==> config.mk <==
export PLATFORM = asap7
export DESIGN_NAME = junction_lamp_drv
export DESIGN_NICKNAME = d
export VERILOG_FILES = /design/src/rtl/junction_lamp_drv.sv
export SDC_FILE = /design/constraint.sdc
export NUM_CORES = 1
export LEC_CHECK = 0
export ABC_CLOCK_PERIOD_IN_PS = 380
export BUFFER_PORTS_ARGS = -buffer_cell BUFx4_ASAP7_75t_R
export CAP_MARGIN = 30
export CORE_MARGIN = 1
export CORE_UTILIZATION = 57
export CORNER = BC
export CTS_CLUSTER_DIAMETER = 20
export DETAILED_ROUTE_END_ITERATION = 8
export GPL_ROUTABILITY_DRIVEN = 0
export GPL_TIMING_DRIVEN = 0
export HOLD_SLACK_MARGIN = 5.0
export MAX_ROUTING_LAYER = M5
export PLACE_DENSITY = 0.75
export RECOVER_POWER = 100
export SLEW_MARGIN = 20
export SYNTH_ARGS = -nofsm -noshare
export SYNTH_HDL_FRONTEND = slang
export SYNTH_SLANG_ARGS = --single-unit
==> constraint.sdc <==
# times in ps, capacitances in fF
create_clock -name clk_i -period 380 [get_ports clk_i]
set_input_delay 19 -clock clk_i [delete_from_list [all_inputs] [get_ports clk_i]]
set_output_delay 19 -clock clk_i [all_outputs]
set_load 0.5 [all_outputs]
==> src/rtl/junction_lamp_drv.sv <==
// Lamp and 4-digit 7-seg driver behind the intersection phase controller.
// Optional `LAMP_TEST_EN adds lamp_test_i, forcing every lamp on and every digit to "8".
module junction_lamp_drv #(
  parameter int unsigned SYNC_STAGES = 2,
  parameter int unsigned REFRESH_DIV = 50000,
  parameter int unsigned BLINK_DIV   = 25000000
) (
  input  logic       clk_i,
  input  logic       rst_n_i,
  input  logic       svc_en_i,
  input  logic       wait_idle_i,
  input  logic [4:0] w_i,
  input  logic [4:0] tranzit_i,
  input  logic [7:0] count_i,
`ifdef LAMP_TEST_EN
  input  logic       lamp_test_i,
`endif
  output logic [2:0] lamp_n_o,
  output logic [2:0] lamp_e_o,
  output logic [2:0] lamp_v_o,
  output logic [2:0] lamp_s_o,
  output logic [1:0] lamp_p_o,
  output logic [3:0] an_o,
  output logic [6:0] seg_o,
  output logic       fault_o
);

  localparam int unsigned BW = (BLINK_DIV > 1) ? $clog2(BLINK_DIV) : 1;
  localparam int unsigned RW = (REFRESH_DIV > 1) ? $clog2(REFRESH_DIV) : 1;
`ifdef LAMP_TEST_EN
  localparam int unsigned IW = 21;
`else
  localparam int unsigned IW = 20;
`endif

  typedef enum logic [1:0] {BCD_IDLE, BCD_LOAD, BCD_SHIFT, BCD_DONE} bcd_state_e;

  logic [IW-1:0] raw, syn;
  logic [SYNC_STAGES-1:0][IW-1:0] sync_q, sync_d;
  logic       svc_s, idle_s, conflict, fault_any;
  logic [4:0] w_s, tr_s;
  logic [7:0] cnt_s;
  logic [2:0] lamp_n_q, lamp_n_d, lamp_e_q, lamp_e_d, lamp_v_q, lamp_v_d, lamp_s_q, lamp_s_d;
  logic [1:0] lamp_p_q, lamp_p_d;
  logic       fault_q, fault_d, blink_q, blink_d;
  logic [BW-1:0] blink_cnt_q, blink_cnt_d;
  logic [RW-1:0] ref_cnt_q, ref_cnt_d;
  logic [1:0] dig_q, dig_d;
  logic [3:0] an_q, an_d;
  logic [6:0] seg_q, seg_d, letter;
  bcd_state_e state_q, state_d;
  logic [2:0]  sh_cnt_q, sh_cnt_d;
  logic [19:0] sr_q, sr_d, sr_adj;
  logic [7:0]  cap_q, cap_d;
  logic [11:0] bcd_q, bcd_d;

`ifdef LAMP_TEST_EN
  logic test_s;
  assign raw    = {lamp_test_i, count_i, tranzit_i, w_i, wait_idle_i, svc_en_i};
  assign test_s = syn[20];
`else
  assign raw = {count_i, tranzit_i, w_i, wait_idle_i, svc_en_i};
`endif
  assign syn    = sync_q[SYNC_STAGES-1];
  assign svc_s  = syn[0];
  assign idle_s = syn[1];
  assign w_s    = syn[6:2];
  assign tr_s   = syn[11:7];
  assign cnt_s  = syn[19:12];
  assign sync_d = {sync_q[SYNC_STAGES-2:0], raw};

  // The conflicting cycle itself already forces all-red, not only the cycle after.
  assign conflict  = svc_s && ((w_s & (w_s - 5'd1)) != 5'd0);
  assign fault_any = fault_q || conflict;
  assign fault_d   = fault_any;

  function automatic logic [6:0] seg7_digit(input logic [3:0] d);
    case (d)
      4'd0: return 7'h40;
      4'd1: return 7'h79;
      4'd2: return 7'h24;
      4'd3: return 7'h30;
      4'd4: return 7'h19;
      4'd5: return 7'h12;
      4'd6: return 7'h02;
      4'd7: return 7'h78;
      4'd8: return 7'h00;
      4'd9: return 7'h10;
      default: return 7'h7F;
    endcase
  endfunction

  always_comb begin
    lamp_n_d = 3'b100;
    lamp_e_d = 3'b100;
    lamp_v_d = 3'b100;
    lamp_s_d = 3'b100;
    lamp_p_d = 2'b10;
    letter   = 7'h7F;
    if (fault_any) begin
      letter = 7'h0E;
    end else if (!svc_s) begin
      lamp_n_d = {1'b0, blink_q, 1'b0};
      lamp_e_d = {1'b0, blink_q, 1'b0};
      lamp_v_d = {1'b0, blink_q, 1'b0};
      lamp_s_d = {1'b0, blink_q, 1'b0};
      lamp_p_d = 2'b00;
    end else if (w_s[4]) begin
      lamp_p_d = 2'b01; letter = 7'h0C;
    end else if (w_s[0])  begin lamp_n_d = 3'b001; letter = 7'h2B; end
    else if (w_s[1])      begin lamp_e_d = 3'b001; letter = 7'h06; end
    else if (w_s[2])      begin lamp_v_d = 3'b001; letter = 7'h63; end
    else if (w_s[3])      begin lamp_s_d = 3'b001; letter = 7'h12; end
    else if (tr_s[0])     begin lamp_n_d = 3'b010; letter = 7'h2B; end
    else if (tr_s[1])     begin lamp_e_d = 3'b010; letter = 7'h06; end
    else if (tr_s[2])     begin lamp_v_d = 3'b010; letter = 7'h63; end
    else if (tr_s[3])     begin lamp_s_d = 3'b010; letter = 7'h12; end
    else if (tr_s[4])     begin lamp_n_d = 3'b110; letter = 7'h07; end
    else if (idle_s)      letter = 7'h3F;
`ifdef LAMP_TEST_EN
    if (test_s) begin
      lamp_n_d = '1; lamp_e_d = '1; lamp_v_d = '1; lamp_s_d = '1; lamp_p_d = '1;
    end
`endif
  end

  always_comb begin
    blink_cnt_d = blink_cnt_q + BW'(1);
    blink_d     = blink_q;
    if (svc_s) begin
      blink_cnt_d = '0;
      blink_d     = 1'b0;
    end else if (blink_cnt_q == BW'(BLINK_DIV - 1)) begin
      blink_cnt_d = '0;
      blink_d     = ~blink_q;
    end
  end

  always_comb begin
    ref_cnt_d = ref_cnt_q + RW'(1);
    dig_d     = dig_q;
    if (ref_cnt_q == RW'(REFRESH_DIV - 1)) begin
      ref_cnt_d = '0;
      dig_d     = dig_q + 2'd1;
    end
    an_d  = ~(4'b0001 << dig_q);
    seg_d = 7'h7F;
    case (dig_q)
      2'd0: seg_d = fault_any ? 7'h3F : seg7_digit(bcd_q[3:0]);
      2'd1: seg_d = fault_any ? 7'h3F : (bcd_q[11:4] == 8'd0) ? 7'h7F : seg7_digit(bcd_q[7:4]);
      2'd2: seg_d = fault_any ? 7'h3F : (bcd_q[11:8] == 4'd0) ? 7'h7F : seg7_digit(bcd_q[11:8]);
      2'd3: seg_d = letter;
    endcase
    if (!svc_s && !fault_any) begin
      an_d  = '1;
      seg_d = '1;
    end
`ifdef LAMP_TEST_EN
    if (test_s) begin
      an_d  = ~(4'b0001 << dig_q);
      seg_d = '0;
    end
`endif
  end

  always_comb begin
    sr_adj = sr_q;
    for (int unsigned i = 0; i < 3; i++) begin
      if (sr_q[8 + i*4 +: 4] >= 4'd5) sr_adj[8 + i*4 +: 4] = sr_q[8 + i*4 +: 4] + 4'd3;
    end
  end

  always_comb begin
    state_d  = state_q;
    sh_cnt_d = sh_cnt_q;
    sr_d     = sr_q;
    cap_d    = cap_q;
    bcd_d    = bcd_q;
    case (state_q)
      BCD_IDLE: if (cnt_s != cap_q) state_d = BCD_LOAD;
      BCD_LOAD: begin
        cap_d    = cnt_s;
        sr_d     = {12'd0, cnt_s};
        sh_cnt_d = '0;
        state_d  = BCD_SHIFT;
      end
      BCD_SHIFT: begin
        if (cnt_s != cap_q) begin
          state_d = BCD_LOAD;
        end else begin
          sr_d     = sr_adj << 1;
          sh_cnt_d = sh_cnt_q + 3'd1;
          if (sh_cnt_q == 3'd7) state_d = BCD_DONE;
        end
      end
      BCD_DONE: begin
        bcd_d   = sr_q[19:8];
        state_d = (cnt_s != cap_q) ? BCD_LOAD : BCD_IDLE;
      end
      default: state_d = BCD_IDLE;
    endcase
  end

  always_ff @(posedge clk_i or negedge rst_n_i) begin
    if (!rst_n_i) begin
      sync_q      <= '0;
      lamp_n_q    <= '0;
      lamp_e_q    <= '0;
      lamp_v_q    <= '0;
      lamp_s_q    <= '0;
      lamp_p_q    <= '0;
      fault_q     <= 1'b0;
      blink_q     <= 1'b0;
      blink_cnt_q <= '0;
      ref_cnt_q   <= '0;
      dig_q       <= '0;
      an_q        <= '1;
      seg_q       <= '1;
      state_q     <= BCD_IDLE;
      sh_cnt_q    <= '0;
      sr_q        <= '0;
      cap_q       <= '0;
      bcd_q       <= '0;
    end else begin
      sync_q      <= sync_d;
      lamp_n_q    <= lamp_n_d;
      lamp_e_q    <= lamp_e_d;
      lamp_v_q    <= lamp_v_d;
      lamp_s_q    <= lamp_s_d;
      lamp_p_q    <= lamp_p_d;
      fault_q     <= fault_d;
      blink_q     <= blink_d;
      blink_cnt_q <= blink_cnt_d;
      ref_cnt_q   <= ref_cnt_d;
      dig_q       <= dig_d;
      an_q        <= an_d;
      seg_q       <= seg_d;
      state_q     <= state_d;
      sh_cnt_q    <= sh_cnt_d;
      sr_q        <= sr_d;
      cap_q       <= cap_d;
      bcd_q       <= bcd_d;
    end
  end

  assign lamp_n_o = lamp_n_q;
  assign lamp_e_o = lamp_e_q;
  assign lamp_v_o = lamp_v_q;
  assign lamp_s_o = lamp_s_q;
  assign lamp_p_o = lamp_p_q;
  assign an_o     = an_q;
  assign seg_o    = seg_q;
  assign fault_o  = fault_q;

endmodule

==> results.toml, run 1 <==
[floorplanning]
rows = 51
start_util = 0.588
fp.dieW_um = 16.1
core-area_um2 = 193
dieArea_um2 = 260
io_pins = 48
die_h_um = 16.1

[logic_synthesis]
synth_cell_types = 38
synth_compound_area_frac = 0.166
synth_fa_ha_area_frac = 0.00116
synth_xor_area_frac = 0.0536
synth.avg_cell_area_um2 = 0.154
ys_ff_latch = 155
yosys_warnings = 1
netlist_instances = 740
synth_comb_area_leader = "simple AND/OR/NAND/NOR gates"
yosysSeqAreaShare = 0.517
syn_area_um2 = 114
yosys.area_share.simple = 0.199

[pwr]
p_leak_nw = 73.4
p_per_area_nw_per_um2 = 9630
power.total_w = 0.00138
ir_drop_v = 0.00508

[grt]
gr-total-overflow = 0
grt_usage = 0.132
use_m2 = 0.227
gr-usage-m4 = 0.0223
grt-busiest-layer = "M2"
grt_pass1_wl_um = 3510
grt_pass1_vias = 7291
grt_max_degree = 49
grt_use_m3 = 0.219

[critical_path]
endpoint_kind = "flop"
path_common_cell = "OR3x1"
cp_data_arrival_time_ps = 324
cpMaxStageDelayCell = "DFFASRHQNx1"
setup.worst_path.start_class = "flop"
crit_fanout = 10
required_ps = 431
path_cells = "OR5x1, OR3x1, OR3x1, BUFx2, OAI21x1, AND3x2"
crit_buf_inv = 1
max_stage_delay_ps = 54
cpLargestDelayFamily = "simple AND/OR/NAND/NOR gates"
crit_type = "flop to flop"

[clocking]
cts_made_buffers = 17
cts_root_buf = "BUFx4"
clkLatencyLatePin_ps = 67
htreeDepth = 4
path_clk_slew_ps = 14
clock_sinks = 155
clk_path_buf_depth = 2
postCtsSetupRepairBufs = 0
cts_tree = "done"

[drt]
ant_nets = 0
drt-initial-drc-count = 155
dr.pass1.iters = 6
drc = 0
viasPerCell = 6.71
wl_per_cell_um = 1.78
drt_wl_total_um = 2100
vias = 7928

[sta]
report.final.slew_viol_count = 0
worst_slew_pin_slew_ps = 187
fin_worst_skew_ps = 9.37
hold_viol = 0
setup_viol = 0
rsz0062_at_grt = "false"
post-route-period-util = 0.719
setup_tns_ps = 0
fin_ws_ps = 107
fin_crit_ps = 273
relSlewSlack = 0.415
fmax_ghz = 3.66

[layout]
final_layout_size_suffix_gt1_frac = 0.352
n_antenna_cell = 0
nNetsFinal = 1088
fin_cells = 1181
syn_to_final_growth_pct = 26.1

[placement]
portBuffers = 47
dp.cells = 1046
post-place-ws_ps = 138
hpwl_um = 1420

[status]
status = "finished, final reports clean"

[worst_hold_path]
hp-class = "input port to flop"

[job]
cap_violations = 0
==> flip-flops by register name, indices dropped and copies added (netlist names) <==
signal,cells
an_o,4
lamp_v_o,3
sr_q,20
lamp_p_o,2
sh_cnt_q,3
fault_o,1
cap_q,8
lamp_e_o,3
seg_o,7
sync_d,20
lamp_s_o,3
state_q,2
lamp_n_o,3
ref_cnt_q,16
syn,20
blink_q,1
blink_cnt_q,25
dig_q,2
bcd_q,12
==> kinds of logic after synthesis <==
| kind of cell | Yosys count |
|---|---|
| other cells | 1 |
| xor+xnor | 38 |
| fa+ha+maj | 1 |
| compound gates | 165 |
| flops | 155 |
| buf+inv | 135 |
| simple gates | 245 |
==> cells in the mapped netlist <==
| cell type | number | area, um^2 |
|---|---|---|
| AND2x2 | 44 | 3.85 |
| AND3x1 | 40 | 3.50 |
| AND3x2 | 1 | 0.102 |
| AND4x1 | 17 | 1.74 |
| AND5x1 | 1 | 0.117 |
| AO211x2 | 3 | 0.700 |
| AO21x1 | 42 | 3.67 |
| AO221x1 | 13 | 1.90 |
| AO22x1 | 1 | 0.131 |
| AO32x1 | 8 | 0.933 |
| AOI211x1 | 1 | 0.175 |
| AOI21x1 | 11 | 1.28 |
| AOI221x1 | 2 | 0.408 |
| BUFx2 | 34 | 2.48 |
| BUFx6f | 2 | 0.292 |
| DFFASRHQNx1 | 155 | 58.8 |
| INVx1 | 99 | 4.33 |
| MAJx2 | 1 | 0.131 |
| NAND2x1 | 44 | 3.85 |
| NAND3x1 | 4 | 0.642 |
| NOR2x1 | 21 | 1.84 |
| NOR3x1 | 1 | 0.160 |
| OA211x2 | 15 | 1.75 |
| OA21x2 | 30 | 3.06 |
| OA22x2 | 4 | 0.583 |
| OA31x2 | 1 | 0.219 |
| OAI21x1 | 31 | 3.62 |
| OAI22x1 | 3 | 0.437 |
| OR2x2 | 18 | 1.57 |
| OR2x4 | 1 | 0.117 |
| OR3x1 | 25 | 2.19 |
| OR3x2 | 5 | 0.510 |
| OR4x1 | 18 | 1.84 |
| OR5x1 | 4 | 0.467 |
| OR5x2 | 1 | 0.131 |
| TIEHIx1 | 1 | 0.0437 |
| XNOR2x2 | 20 | 3.21 |
| XOR2x2 | 18 | 2.89 |
==> where the power goes <==
part           switching [W]  internal (W)  total [W]  leakage [nW]
sequential         0.0000210      0.000455   0.000476          17.2
clock               0.000304      0.000307   0.000611          5.02
combinational       0.000148      0.000144   0.000292          51.1
total               0.000473      0.000906    0.00138          73.4
==> layout make-up <==
class	instances	area, um^2
sequential	155	58.8
fill	883	50.0
multi-input combinational	449	47.7
timing repair buffer	153	12.5
tie	155	6.78
inverter	99	4.33
clock inverter	14	4.04
clock buffer	18	3.60
tap	102	2.97
buffer	36	2.62
==> per-stage QoR <==
step | util | area [um^2] | hold WS [ps]
global placement | 0.663 | 128 | 25.3
floorplan | - | 120 | -6.79
CTS | 0.744 | 144 | 5.22
finish | 0.741 | 143 | 6.16
detailed placement | 0.668 | 129 | 25.3
global route | 0.741 | 143 | 5.24
==> cells in the final DEF (no fill, tap or decap), drive strengths merged, types with 20 or more instances in the layout <==
cell,instances
AND3,41
INV,102
NOR2,21
XNOR2,20
DFFASRHQN,155
AO21,42
OA21,30
AND2,44
BUF,207
NAND2,44
OR3,30
OAI21,31
TIEHI,155
==> worst reg2reg max path, stage delays in order (launching register included) <==
cell         delay (ps)
DFFASRHQNx1          54
OR5x1                54
OR3x1                44
OR3x1                40
BUFx2                31
OAI21x1              14
AND3x2               21
==> worst paths after layout <==
check | from | endpoint | slack, ps | depth (start not counted)
max in group asynchronous | rst_n_i | syn[1] | 142 | 8
min in group asynchronous | rst_n_i | sr_q[15] | 20 | 5
min reg2reg | sync_d[36] | syn[16] | 30 | 1
min | svc_en_i | sync_d[20] | 6 | 5
max reg2reg | blink_cnt_q[0] | blink_cnt_q[24] | 107 | 6
max | blink_cnt_q[0] | blink_cnt_q[24] | 107 | 6
==> metal layers <==
layer	part of all wire	up-vias	routed length, um
M3	0.55	473	1150
M7	0	-	0
M4	0.082	45	173
M6	0	0	0
M1	-	2996	-
M2	0.35	4414	736
M5	0.021	0	44
==> timing repair <==
action	in CTS	in global routing
endpoints found under the setup margin	0	0
endpoints found under the hold margin	84	4
hold buffers	99	4
resized for setup	0	0
No activity file was read; power rests on OpenSTA's default activity.
==> run 2, diff against run 1 <==
- ABC_CLOCK_PERIOD_IN_PS: 380 -> 283
- clock period: 380 -> 283 ps (I/O delays scaled with it)
==> run 2 against run 1 <==
Against the previous run: die area did not move; first-iteration DRC count is 12% higher; register-to-register slack got worse by 85 ps; sequential power increased by 34%; critical path type unchanged; total power up 34%; combinational power is 35% higher; critical endpoint unchanged; final area grew 0.22%.
==> results.toml, run 2 (synthesis results as in run 1) <==
[status]
status = "finished, final reports clean"

[pwr]
ir_drop_v = 0.00679
power.total_w = 0.00185
p_leak_nw = 73.9
p_per_area_nw_per_um2 = 12900

[sta]
rsz0062_at_grt = "false"
report.final.slew_viol_count = 0
relSlewSlack = 0.385
fin_worst_skew_ps = 5.11
post-route-period-util = 0.922
fin_crit_ps = 261
setup_viol = 0
worst_slew_pin_slew_ps = 197
setup_tns_ps = 0
fmax_ghz = 3.83
hold_viol = 0

[job]
cap_violations = 0

[drt]
wl_per_cell_um = 1.76
vias = 7904
drc = 0
viasPerCell = 6.69
dr.pass1.iters = 4
ant_nets = 0
drt-initial-drc-count = 174
drt_wl_total_um = 2070

[floorplanning]
core-area_um2 = 193
io_pins = 48
fp.dieW_um = 16.1
rows = 51
die_h_um = 16.1
dieArea_um2 = 260
start_util = 0.588

[layout]
largest_register = "blink_cnt_q"
n_fill_cell = 882
largest_reg_flops = 25
final_layout_size_suffix_gt1_frac = 0.352
syn_to_final_growth_pct = 26.4
n_antenna_cell = 0
nNetsFinal = 1088
mostFrequentLayoutCells = "DFFASRHQNx1 (155), TIEHIx1 (155), BUFx2 (140), INVx1 (99), BUFx4 (48)"

[critical_path]
cpMaxStageDelayCell = "DFFASRHQNx1"
cp_data_arrival_time_ps = 309
path_cells = "OR5x1, OR3x1, OR3x1, BUFx6f, OAI21x1, AND3x2"
crit_fanout = 10
crit_type = "flop to flop"
required_ps = 332
path_common_cell = "OR3x1"
setup.worst_path.start_class = "flop"
endpoint_kind = "flop"
max_stage_delay_ps = 54
cpLargestDelayFamily = "simple AND/OR/NAND/NOR gates"
crit_buf_inv = 1

[clocking]
cts_made_buffers = 17
clkLatencyLatePin_ps = 64
path_clk_slew_ps = 14
cts_tree = "done"
clk_path_buf_depth = 2
post_cts_resized = 0
clock_sinks = 155
htreeDepth = 4
cts_root_buf = "BUFx4"

[grt]
grt_pass1_wl_um = 3490
grt_pass1_vias = 7288
grt_max_degree = 49
gr-total-overflow = 0
grt_usage = 0.131

[worst_hold_path]
hp-class = "input port to async pin"

[placement]
portBuffers = 47
hpwl_um = 1420
-- run 2: cell types whose count changed in the layout (fill, tap and decap cells not counted) --
cell     delta
BUFx16f     +1
BUFx2       -2
BUFx6f      +1
-- run 2: cell type report --
cell class / instances / area [um^2] / share of cell area
inverters: 99 / 4.33 / 0.0302
clock inverters: 14 / 4.04 / 0.0281
tie cells: 155 / 6.78 / 0.0472
repair buffers: 153 / 12.8 / 0.0889
multi-input cells: 449 / 47.7 / 0.332
clock buffers: 18 / 3.60 / 0.0251
flip-flops and latches: 155 / 58.8 / 0.409
plain buffers: 36 / 2.70 / 0.0188
well taps: 102 / 2.97 / 0.0207
-- run 2: timing repair --
item | CTS | global route
hold endpoints to repair | 84 | 0
hold buffers | 103 | 0
setup buffers | 0 | 0
-- run 2: per-layer routing --
metal | GRT usage | wire, um | up-vias
M1 | - | - | 2996
M2 | 0.229 | 730 | 4394
M3 | 0.216 | 1130 | 471
M4 | 0.0243 | 172 | 43
M5 | 0.0185 | 39 | 0
M6 | - | 0 | 0
M7 | - | 0 | -
-- run 2: final timing paths --
kind                       slack, ps      startpoint         endpoint  cells after the start
setup / recovery                  22  blink_cnt_q[0]  blink_cnt_q[24]                      6
hold / removal                     2         rst_n_i         sr_q[15]                      4
setup reg to reg                  22  blink_cnt_q[0]  blink_cnt_q[24]                      6
hold reg to reg                   28      sync_d[26]           syn[6]                      1
max in group asynchronous         41         rst_n_i  blink_cnt_q[17]                      7
min in group clk_i                13    tranzit_i[4]       sync_d[31]                      6
-- run 2: per-stage QoR --
stage | std cells | hold WS [ps] | cell area (um^2) | utilization | worst slack (ps)
after floorplan | 894 | -11.6 | 120 | - | 52.4
after global placement | 1043 | 20.4 | 128 | 0.663 | 42.7
after detailed placement | 1046 | 20.4 | 129 | 0.668 | 40.6
after CTS | 1181 | 6.68 | 144 | 0.746 | 37.0
after global routing | 1181 | 5.67 | 144 | 0.743 | 16.3
final | 1181 | 1.78 | 144 | 0.743 | 22.1
-- run 2: worst register-to-register path: stages, from the launching register on --
cell and delay, ps:
DFFASRHQNx1 54, OR5x1 53, OR3x1 43, OR3x1 42, BUFx6f 24, OAI21x1 11, AND3x2 21
-- run 2: power breakdown --
part           switching, W  internal, W  total [W]
Sequential        0.0000280     0.000611   0.000639
Combinational      0.000198     0.000195   0.000393
Clock              0.000410     0.000412   0.000821
==> run 3, diff against run 2 <==
--- a/config.mk
+++ b/config.mk
@@ -10,3 +10,4 @@
 export CAP_MARGIN = 30
-export CORE_MARGIN = 1
+export CORE_ASPECT_RATIO = 0.9
+export CORE_MARGIN = 1.2
 export CORE_UTILIZATION = 57
==> constraint.sdc (replaced) <==
# times in ps, capacitances in fF
create_clock -name clk_i -period 283 [get_ports clk_i]
set_input_delay 56.6 -clock clk_i [delete_from_list [all_inputs] [get_ports clk_i]]
set_output_delay 56.6 -clock clk_i [all_outputs]
set_load 0.5 [all_outputs]
==> run 3 against run 2 <==
Against the previous run: setup slack better by 3.6 ps; non-clock buffer count is 78 lower; clock power is 6.0% lower; sequential share of layout area is 2.5 points higher; global-route usage is 0.97 points lower; cell count is 6.9% lower; critical endpoint unchanged; largest cell class unchanged; highest routed layer unchanged.
==> results.toml, run 3 (synthesis results as in run 1) <==
[status]
status = "finished, final reports clean"

[sta]
hold_viol = 0
holdWs_ps = 7.80
fmax_ghz = 3.89
report.final.slew_viol_count = 0
worst_slew_pin_slew_ps = 238
rsz0062_at_grt = "false"
fin_crit_ps = 257
post-route-period-util = 0.909
relSlewSlack = 0.257
fin_worst_skew_ps = 4.49
setup_tns_ps = 0
setup_viol = 0

[pwr]
internal_power_w = 0.00122
pwr-share-comb = 0.207
power.total_w = 0.00178
p_per_area_nw_per_um2 = 13100
clkPwrFrac = 0.434
switchingPower_w = 0.000563
ir_drop_v = 0.00641
p_leak_nw = 69.8
swShare = 0.316
seqPwrFrac = 0.360

[floorplanning]
core-area_um2 = 196
rows = 49
dieArea_um2 = 273
start_util = 0.580
fp.dieW_um = 17.3
die_h_um = 15.8
io_pins = 48

[placement]
hpwl_um = 1450
portBuffers = 47
dp.cells = 1041

[clocking]
path_clk_slew_ps = 14
cts_made_buffers = 17
clkLatencyLatePin_ps = 64
post_cts_resized = 0
postCtsSetupRepairBufs = 0
cts_root_buf = "BUFx4"
htreeDepth = 4
clock_sinks = 155
clk_path_buf_depth = 2
cts_tree = "done"

[grt]
gr-total-overflow = 0
grt_pass1_vias = 7035
grt_pass1_wl_um = 3370
grt_max_degree = 61
grt_usage = 0.121

[layout]
fin_cells = 1099
final_layout_size_suffix_gt1_frac = 0.303
multiInputGateArea_um2 = 47.7
n_antenna_cell = 0
mostFrequentLayoutCells = "DFFASRHQNx1 (155), TIEHIx1 (155), INVx1 (99), BUFx2 (66), BUFx4 (47)"
nNetsFinal = 1010
syn_to_final_growth_pct = 19.2
largest_register = "blink_cnt_q"
n_fill_cell = 974
regArea_um2 = 58.8
largest_reg_flops = 25
finish.utilization = 0.692

[drt]
wl_per_cell_um = 1.81
vias = 7620
drt_wl_total_um = 1990
drt-initial-drc-count = 145
ant_nets = 0
drc = 0
viasPerCell = 6.93
dr.pass1.iters = 4

[critical_path]
crit_fanout = 10
endpoint_kind = "flop"
max_stage_delay_ps = 53
required_ps = 331
path_cells = "OR5x1, OR3x1, OR3x2, BUFx6f, OAI21x1, AND3x2"
setup.worst_path.start_class = "flop"
cp_data_arrival_time_ps = 305
crit_type = "flop to flop"
cpMaxStageDelayCell = "DFFASRHQNx1"

[job]
cap_violations = 0

[worst_hold_path]
hp-class = "input port to flop"
run 3: cell types whose count changed in the layout (fill, tap and decap cells not counted), sizes merged:
cell,previous run,this run
INV,102,107
CKINVDC,11,2
BUF,207,133
run 3: critical path: cells and delay by family (launching register included):
family | cells | cell delay, ps
buf+inv | 1 | 20
flops | 1 | 53
simple gates | 4 | 155
compound gates | 1 | 10
run 3: area by class of cell:
| class | instances | share of cell area |
|---|---|---|
| clock inverters | 10 | 0.0101 |
| flip-flops and latches | 155 | 0.434 |
| well taps | 98 | 0.0211 |
| tie cells | 155 | 0.0501 |
| multi-input cells | 449 | 0.352 |
| repair buffers | 75 | 0.0503 |
| clock buffers | 22 | 0.0307 |
| plain buffers | 36 | 0.0199 |
| inverters | 99 | 0.0320 |
run 3: power by group through the flow:
stage | registers [W] | clock network, W | logic (W)
after floorplan | 0.000650 | 0 | 0.000303
after global placement | 0.000654 | 0 | 0.000349
after detailed placement | 0.000653 | 0 | 0.000359
after CTS | 0.000641 | 0.000777 | 0.000367
after global routing | 0.000643 | 0.000801 | 0.000384
final | 0.000641 | 0.000772 | 0.000368
run 3: through the flow:
stage / setup slack [ps] / cell area [um^2]
global placement: 42.4 / 128
detailed placement: 40.3 / 129
CTS: 35.8 / 136
finish: 25.7 / 135
global route: 18.2 / 135
floorplan: 52.4 / 120
run 3: metal layers:
metal	global-route usage	routed length [um]	up-vias
M7	-	0	-
M6	-	0	0
M5	0.0203	43	0
M4	0.0245	173	55
M3	0.191	1040	440
M2	0.218	735	4285
M1	-	-	2840
run 3: worst paths after layout:
kind,startpoint,end,slack [ps],depth (start not counted)
max reg2reg,blink_cnt_q[0],blink_cnt_q[24],26,6
min,tranzit_i[4],sync_d[31],8,2
max in group asynchronous,rst_n_i,an_o[1],64,2
max,blink_cnt_q[0],blink_cnt_q[24],26,6
min reg2reg,sync_d[25],syn[5],28,1
min in group asynchronous,rst_n_i,blink_cnt_q[13],19,1
run 3: repair_timing:
action | CTS | global route
endpoints found under the setup margin | 0 | 0
hold buffers | 20 | 6
endpoints found under the hold margin | 20 | 6
